`src/rtl/loop_addr_gen.sv`:
```
// loop_addr_gen: per-iteration address generator fed by the loop controller.
// Each accepted innermost step emits the current address one cycle later and
// advances it by that loop's signed stride. A loop's last iteration rewinds the
// address by everything that loop has accumulated.
// Optional feature macro: LOOP_ADDR_GEN_BOUNDS_CHECK_EN adds i_addr_limit and a
// sticky o_addr_oob flag raised by any emitted address >= i_addr_limit.
module loop_addr_gen #(
    parameter int LOOP_ID_W = 5,
    parameter int ADDR_W    = 32,
    parameter int STRIDE_W  = 16
) (
    input  logic                 i_clk,
    input  logic                 i_reset_n,
    input  logic                 i_cfg_stride_v,
    input  logic [STRIDE_W-1:0]  i_cfg_stride,
    input  logic [LOOP_ID_W-1:0] i_cfg_stride_loop_id,
    input  logic [ADDR_W-1:0]    i_base_addr,
    input  logic [LOOP_ID_W-1:0] i_loop_index,
    input  logic                 i_loop_index_valid,
    input  logic                 i_loop_last_iter,
    input  logic                 i_loop_init,
    input  logic                 i_loop_enter,
    input  logic                 i_loop_exit,
    input  logic                 i_stall,
    input  logic                 i_done,
`ifdef LOOP_ADDR_GEN_BOUNDS_CHECK_EN
    input  logic [ADDR_W-1:0]    i_addr_limit,
    output logic                 o_addr_oob,
`endif
    output logic                 o_addr_v,
    output logic [ADDR_W-1:0]    o_addr,
    output logic                 o_busy,
    output logic                 o_cfg_err
);

    localparam int N_LOOPS = 1 << LOOP_ID_W;

    logic [STRIDE_W-1:0] r_stride [N_LOOPS];
    logic [ADDR_W-1:0]   r_acc    [N_LOOPS];
    logic [ADDR_W-1:0]   r_cur_addr;
    logic [ADDR_W-1:0]   r_addr;
    logic                r_addr_v;
    logic                r_busy;
    logic                r_cfg_err;

    logic                w_step;
    logic                w_emit;
    logic                w_adv;
    logic                w_cfg_wr;
    logic [ADDR_W-1:0]   w_stride_ext;
    logic [ADDR_W-1:0]   w_acc_sel;

    // loop_enter carries no address work: the entered loop's accumulator is
    // already zero (cleared by init or by its previous last-iteration rewind).
    logic                w_unused_enter;
    assign w_unused_enter = i_loop_enter;

    // Event decode, priority: init > inner step > exit > enter.
    always_comb begin
        w_step       = i_loop_index_valid & ~i_stall;
        w_emit       = w_step & ~i_loop_init;
        w_adv        = ~i_loop_init & (w_step | i_loop_exit);
        w_cfg_wr     = i_cfg_stride_v & ~r_busy;
        w_stride_ext = ADDR_W'($signed(r_stride[i_loop_index]));
        w_acc_sel    = r_acc[i_loop_index];
    end

    // Stride table: writable only between runs.
    always_ff @(posedge i_clk or negedge i_reset_n) begin
        if (!i_reset_n) begin
            for (int i = 0; i < N_LOOPS; i++) r_stride[i] <= '0;
        end else if (w_cfg_wr) begin
            r_stride[i_cfg_stride_loop_id] <= i_cfg_stride;
        end
    end

    // Per-loop accumulated offsets: cleared on init, advanced or rewound on steps/exits.
    always_ff @(posedge i_clk or negedge i_reset_n) begin
        if (!i_reset_n) begin
            for (int i = 0; i < N_LOOPS; i++) r_acc[i] <= '0;
        end else if (i_loop_init) begin
            for (int i = 0; i < N_LOOPS; i++) r_acc[i] <= '0;
        end else if (w_adv) begin
            if (i_loop_last_iter) r_acc[i_loop_index] <= '0;
            else                  r_acc[i_loop_index] <= w_acc_sel + w_stride_ext;
        end
    end

    // Running address: loaded with base on init, moved by stride or rewound.
    always_ff @(posedge i_clk or negedge i_reset_n) begin
        if (!i_reset_n) begin
            r_cur_addr <= '0;
        end else if (i_loop_init) begin
            r_cur_addr <= i_base_addr;
        end else if (w_adv) begin
            if (i_loop_last_iter) r_cur_addr <= r_cur_addr - w_acc_sel;
            else                  r_cur_addr <= r_cur_addr + w_stride_ext;
        end
    end

    // Output address register: pre-update address, one cycle after the step.
    always_ff @(posedge i_clk or negedge i_reset_n) begin
        if (!i_reset_n) begin
            r_addr_v <= 1'b0;
            r_addr   <= '0;
        end else begin
            r_addr_v <= w_emit;
            if (w_emit) r_addr <= r_cur_addr;
        end
    end

    // Run status and dropped-config error pulse.
    always_ff @(posedge i_clk or negedge i_reset_n) begin
        if (!i_reset_n) begin
            r_busy    <= 1'b0;
            r_cfg_err <= 1'b0;
        end else begin
            if (i_loop_init) r_busy <= 1'b1;
            else if (i_done) r_busy <= 1'b0;
            r_cfg_err <= i_cfg_stride_v & r_busy;
        end
    end

`ifdef LOOP_ADDR_GEN_BOUNDS_CHECK_EN
    logic r_oob;
    logic w_oob_hit;

    // Out-of-bounds hit on the address currently being presented.
    always_comb begin
        w_oob_hit = r_addr_v & (r_addr >= i_addr_limit);
    end

    // Sticky flag; the combinational OR makes it rise with the offending addr_v.
    always_ff @(posedge i_clk or negedge i_reset_n) begin
        if (!i_reset_n)       r_oob <= 1'b0;
        else if (i_loop_init) r_oob <= 1'b0;
        else if (w_oob_hit)   r_oob <= 1'b1;
    end

    assign o_addr_oob = r_oob | w_oob_hit;
`endif

    assign o_addr_v  = r_addr_v;
    assign o_addr    = r_addr;
    assign o_busy    = r_busy;
    assign o_cfg_err = r_cfg_err;

endmodule

```
`config.mk`:
```
export PLATFORM = asap7
export DESIGN_NAME = loop_addr_gen
export DESIGN_NICKNAME = d
export VERILOG_FILES = /design/src/rtl/loop_addr_gen.sv
export SDC_FILE = /design/constraint.sdc
export NUM_CORES = 2
export LEC_CHECK = 0
export BUFFER_PORTS_ARGS = -buffer_cell BUFx2_ASAP7_75t_R
export CORE_MARGIN = 2
export CORE_UTILIZATION = 50
export CORNER = TC
export DETAILED_ROUTE_END_ITERATION = 7
export GPL_ROUTABILITY_DRIVEN = 0
export GPL_TIMING_DRIVEN = 1
export HOLD_SLACK_MARGIN = 5.0
export MAX_ROUTING_LAYER = M5
export PLACE_DENSITY = 0.74
export SLEW_MARGIN = 10
export SYNTH_ARGS = -nofsm -noshare
export SYNTH_HDL_FRONTEND = slang
export SYNTH_SLANG_ARGS = --single-unit
```
`constraint.sdc`:
```
# times in ps, capacitances in fF
create_clock -name i_clk -period 790 [get_ports i_clk]
set_clock_uncertainty 10 [all_clocks]
set_input_delay 118.5 -clock i_clk [delete_from_list [all_inputs] [get_ports i_clk]]
set_output_delay 118.5 -clock i_clk [all_outputs]
set_load 0.5 [all_outputs]
```
# Word-level counts from Yosys, hierarchy flattened
# Index checks and enable logic that the tools add are counted.
# word_totals
in_bits	68
out_inout_bits	35
ff_bits	1603
wordCells	113
# op_classes
order_cmp	4
n_reduce_logical	4
muxes	20
addsub	3
bitwise_logic	13
# ops
operator	n
1024-bit 2-to-1 mux	3
1024-bit AND	1
1024-bit bitwise mux	1
1024-bit NOT	1
512-bit bitwise mux	1
32-bit 2-to-1 mux	6
32-bit binary-select mux with 5-bit select	1
32-bit demux with 5-bit select	1
16-bit binary-select mux with 5-bit select	1
16-bit demux with 5-bit select	1
32-bit adder	2
16-bit 2-to-1 mux	3
32-bit subtractor	1
6-bit >= comparator, second input constant	2
6-bit by 1-bit less-than comparator with 1-bit output, second input constant	2
5-bit NOT with 6-bit output	2
1-bit AND	5
2-bit nonzero test	2
1-bit NOT	3
1-bit logical AND	2
1-bit 2-to-1 mux	2
1-bit OR	1

# Logic depth before layout (Yosys ltp)
# depth
depth_word	10
ltp_mapped	25
mapped_depth_nobuf	20

# Least setup slack after synthesis
# No wires, ideal clock.
# synth_timing
path_type	input-to-reg
start	input port i_loop_index[1]
end	register r_cur_addr[28]
path_slack_ps	-19.7
path_stages	25
required_ps	771.8
setup_ps	8.2
path_buffers	5
arrival_time_ps	791.5
path_cell_list	BUFx6f > BUFx12f > BUFx6f > BUFx3 > BUFx2 > NAND2x1 > OA211x2 > OAI21x1 > AND4x1 > AND2x2 > NAND2x1 > OA21x2 > NAND2x1 > FAx1 > MAJx2 > OA21x2 > AND4x1 > OR5x1 > OA21x2 > AO211x2 > AND3x1 > OA211x2 > OA211x2 > OA211x2 > AO211x2
# synth_via
elab_chain_len	8
word_cells_on_any_way	12
cone_classes	2 x add/sub; 9 x mux; 1 x bitwise
# synth_lines
item	line	rtl
from (decl)	18	input logic [LOOP_ID_W-1:0] i_loop_index,
5-bit NOT with 6-bit output (not written as such) *	64, 65	
16-bit binary-select mux with 5-bit select / 32-bit binary-select mux with 5-bit select (equally long branches)	64, 65	
16-bit 2-to-1 mux (not written as such) / 32-bit 2-to-1 mux (equally long branches) (2 in series)	64, 65	
32-bit adder / 32-bit subtractor (equally long branches)	97, 96	
32-bit 2-to-1 mux *	96	if (i_loop_last_iter) r_cur_addr <= r_cur_addr - w_acc_sel;
32-bit 2-to-1 mux *	95	end else if (w_adv) begin
32-bit 2-to-1 mux *	93	end else if (i_loop_init) begin
to (signal assigned)	94	r_cur_addr <= i_base_addr;
to (signal assigned)	96	
to (signal assigned)	97	else r_cur_addr <= r_cur_addr + w_stride_ext;
to (decl)	40	logic [ADDR_W-1:0] r_cur_addr;
# Every way passes the cells marked *; elsewhere a longest branch is shown, timed or not. The select of a mux whose other input is x is not followed.
# A chain may end at the register's enable or synchronous reset.

# Final worst setup path
# layout_timing
start	input port i_loop_index[1]
end	register r_acc[284] (netlist name)
# layout_via
elab_chain_len	10
word_cells_on_any_way	19
cone_classes	1 x add/sub; 2 x order compare; 12 x mux; 3 x bitwise; 1 x reduce/logical
# layout_lines
item	line	rtl
5-bit NOT with 6-bit output (not written as such) *	-	
parallel branches: the longest is 6 deep, another holds 32-bit adder	-	
1024-bit 2-to-1 mux *	84	if (i_loop_last_iter) r_acc[i_loop_index] <= '0;
1024-bit 2-to-1 mux *	83	end else if (w_adv) begin
1024-bit 2-to-1 mux *	81	end else if (i_loop_init) begin
to (signal, indexed assignment)	85	else r_acc[i_loop_index] <= w_acc_sel + w_stride_ext;
to (decl)	39	logic [ADDR_W-1:0] r_acc [N_LOOPS];
# Mark *: on every way between the ends. The select of a mux whose other input is x is not followed.

==> qor.csv <==
metric;value;unit
Max stage delay on crit path;56;ps
transition time of the tightest slew-check pin;302;ps
Die Y;54.2;um
power per cell area;5250;nW/um^2
Port Buffer Count;101;
biggest area consumer among synthesized cells;DFFASRHQNx1;
Startpoint Class;input port;
share of flip-flops with an asynchronous set or reset;1.00;
ratio of final minimum period to clock period;0.985;
Sink Count;1603;
CP Cell Sequence;BUFx8 -> BUFx24 -> BUFx10 -> BUFx6f -> NAND2x1 -> OA211x2 -> OA21x2 -> OR4x1 -> OR2x2 -> BUFx3 -> AND2x2 -> MAJx2 -> INVx1 -> OA21x2 -> INVx1 -> AO221x1 -> AO221x1 -> NOR2x1 -> AO21x1 -> XNOR2x2 -> BUFx3 -> OAI22x1;
# DRC;0;
largest net degree at the start of global routing;142;
ys flop type;DFFASRHQNx1;
FF+latch count, synth;1603;
num rows;185;
clock tree buffer depth;3;
Pleak;966;nW
Peak Freq;1290;MHz
global route overflow;0;
Max Slew Vio Count;0;
Reg area;608;um^2
worst-skew pair later-pin latency;109;ps
wire per inst;3.39;um
first-pass GRT wire length;51700;um
via count;94600;
placed standard-cell area;1360;um^2
hold crit path type;in -> reg;
postcts setup bufs;0;
min cycle time layout;778;ps
register area share after synthesis;0.482;
vias per cell;8.88;
Mapped Avg Cell Area;0.150;um^2
reg-to-reg slack, setup;90;ps
RSZ-0062 raised after global routing;no;
CP Data Required Time;851;ps
Crit Path Category;in -> reg;
share of cells above drive strength 1;0.258;
H-tree lvl count;3;
VDD IR-drop max;0.00332;V
Worst Hold End;o_busy;
cell area after synthesis;1260;um^2
count leader, synth;DFFASRHQNx1;
top cell type's share of synthesized area;0.482;
Yosys warnings;1;
min setup slack post-route;12.1;ps
Tot GR Track Use;0.184;
fin area;1410;um^2
Final nets;10100;
WHS;27.9;ps
Layout area overhead;12.0;%
core area;2500;um^2
Iteration-0 DRC Markers;3405;
CTS Buf Count;87;
CTS clk-pin slew, worst paths;16;ps
post-route setup TNS;0;ps
Setup WS pre-CTS;-40.9;ps
ANT cells;0;
maxcap violations;0;
reg2reg end;r_cur_addr[28];
Post-Syn Instances;8388;
Pre-Repair DR Iteration Count;5;
Top Ports;103;
setup violators final;0;
FF-to-FF Start;r_stride[416];
Hold Path Origin;i_done;
CP max stage cell;BUFx10;
status;completed;
footprint of the multi-input gates;553;um^2
worst-path maximum fanout;64;
die width;54.2;um
Slew HR;0.0577;
cells on worst reg2reg path;19;
Synth top cells by count;DFFASRHQNx1, NAND2x1, INVx1;
crit path DAT;838;ps
CTS tree;built;
Die ar.;2940;um^2
Initial Util;0.504;
FILL cells;11700;
Synth area leaders;DFFASRHQNx1, OAI22x1, OA211x2;
Clock Root Buffer;BUFx16f;
Detailed Place HPWL;23300;um
final WL;36100;um
Min-Delay Path Depth;3;
vias in the first global route;80800;
critical path capture point type;register;
post-synth cell types;49;
ANT nets after route;0;
Final Hold Viols;0;
==> timing repair <==
action | 4_1_cts | 5_1_grt
endpoints found under the hold margin | 16 | 0
endpoints found under the setup margin | 0 | 0
gates resized for setup | 0 | 0
hold buffers | 6 | 0
==> per-layer routing <==
layer | up-vias | part of all wire | global-route usage | routed length (um)
M7 | - | 0 | - | 0
M6 | 0 | 0 | - | 0
M5 | 0 | 0.028 | 0.0242 | 1020
M4 | 700 | 0.18 | 0.0365 | 6400
M3 | 9772 | 0.51 | 0.301 | 18300
M2 | 53100 | 0.29 | 0.328 | 10300
M1 | 30900 | - | - | -
==> cells in the final DEF (no fill, tap or decap), types with 18 or more instances in the layout <==
| cell | n |
|---|---|
| MAJx2 | 30 |
| AND2x2 | 108 |
| AO21x1 | 546 |
| BUFx8 | 20 |
| AO33x2 | 19 |
| INVx1 | 811 |
| AND3x1 | 85 |
| AO22x1 | 31 |
| XNOR2x2 | 87 |
| NOR2x1 | 521 |
| BUFx24 | 88 |
| TIEHIx1 | 1603 |
| XOR2x2 | 30 |
| OAI22x1 | 694 |
| OAI21x1 | 79 |
| OA211x2 | 698 |
| AOI21x1 | 18 |
| BUFx6f | 171 |
| OA21x2 | 527 |
| BUFx2 | 111 |
| OR2x2 | 114 |
| OR3x1 | 56 |
| OR4x1 | 109 |
| AOI22x1 | 22 |
| AND4x1 | 35 |
| AO32x1 | 309 |
| BUFx3 | 477 |
| NAND2x1 | 917 |
| DFFASRHQNx1 | 1603 |
==> critical path: cells and delay by family <==
family	cells	cell delay, ps
simple gates	5	120
xor+xnor	1	45
buf+inv	8	240
compound gates	7	211
fa+ha+maj	1	30
==> final cells by class <==
class                   count  area share
well taps                 557      0.0115
clock inverters            41     0.00365
repair buffers            772      0.0566
inverters                 817      0.0255
clock buffers             122      0.0307
flip-flops and latches   1603       0.431
multi-input cells        5132       0.392
tie cells                1603      0.0497
==> where the power goes <==
| part | internal, mW | switching [mW] |
|---|---|---|
| Sequential | 2.42 | 0.323 |
| Combinational | 1.13 | 1.37 |
| Clock | 1.25 | 0.907 |
| Total | 4.81 | 2.60 |
==> how the worst max path moves through the flow <==
stage,start,to,slack (ps),cells after the start
2_1_floorplan,i_loop_index[1],r_cur_addr[28],-7,25
3_3_place_gp,i_loop_index[1],r_acc[444],-40,22
3_5_place_dp,i_loop_index[3],r_cur_addr[28],-41,20
4_1_cts,i_loop_index[1],r_acc[284],68,22
5_1_grt,i_loop_index[1],r_acc[414],11,22
6_report,i_loop_index[1],r_acc[284],12,22
==> sequential cells by signal, summed over array words and instances (netlist names) <==
signal / count
o_cfg_err: 1
r_stride: 512
o_addr_v: 1
r_acc: 1024
o_addr: 32
o_busy: 1
r_cur_addr: 32
==> stage by stage <==
stage | util | power [mW] | instances
2_1_floorplan | - | 4.65 | 9990
3_3_place_gp | 0.544 | 5.20 | 10500
3_5_place_dp | 0.544 | 5.24 | 10500
4_1_cts | 0.563 | 7.36 | 10600
5_1_grt | 0.564 | 7.56 | 10600
6_report | 0.564 | 7.41 | 10600
==> kinds of logic after synthesis <==
kind of cell | after synthesis | share of synthesized area
compound gates | 3000 | 0.279
simple gates | 1976 | 0.140
buf+inv | 1652 | 0.0791
flops | 1603 | 0.482
xor+xnor | 123 | 0.0157
fa+ha+maj | 33 | 0.00361
other cells | 1 | 0.0000347
No activity file was read; power rests on OpenSTA's default activity.
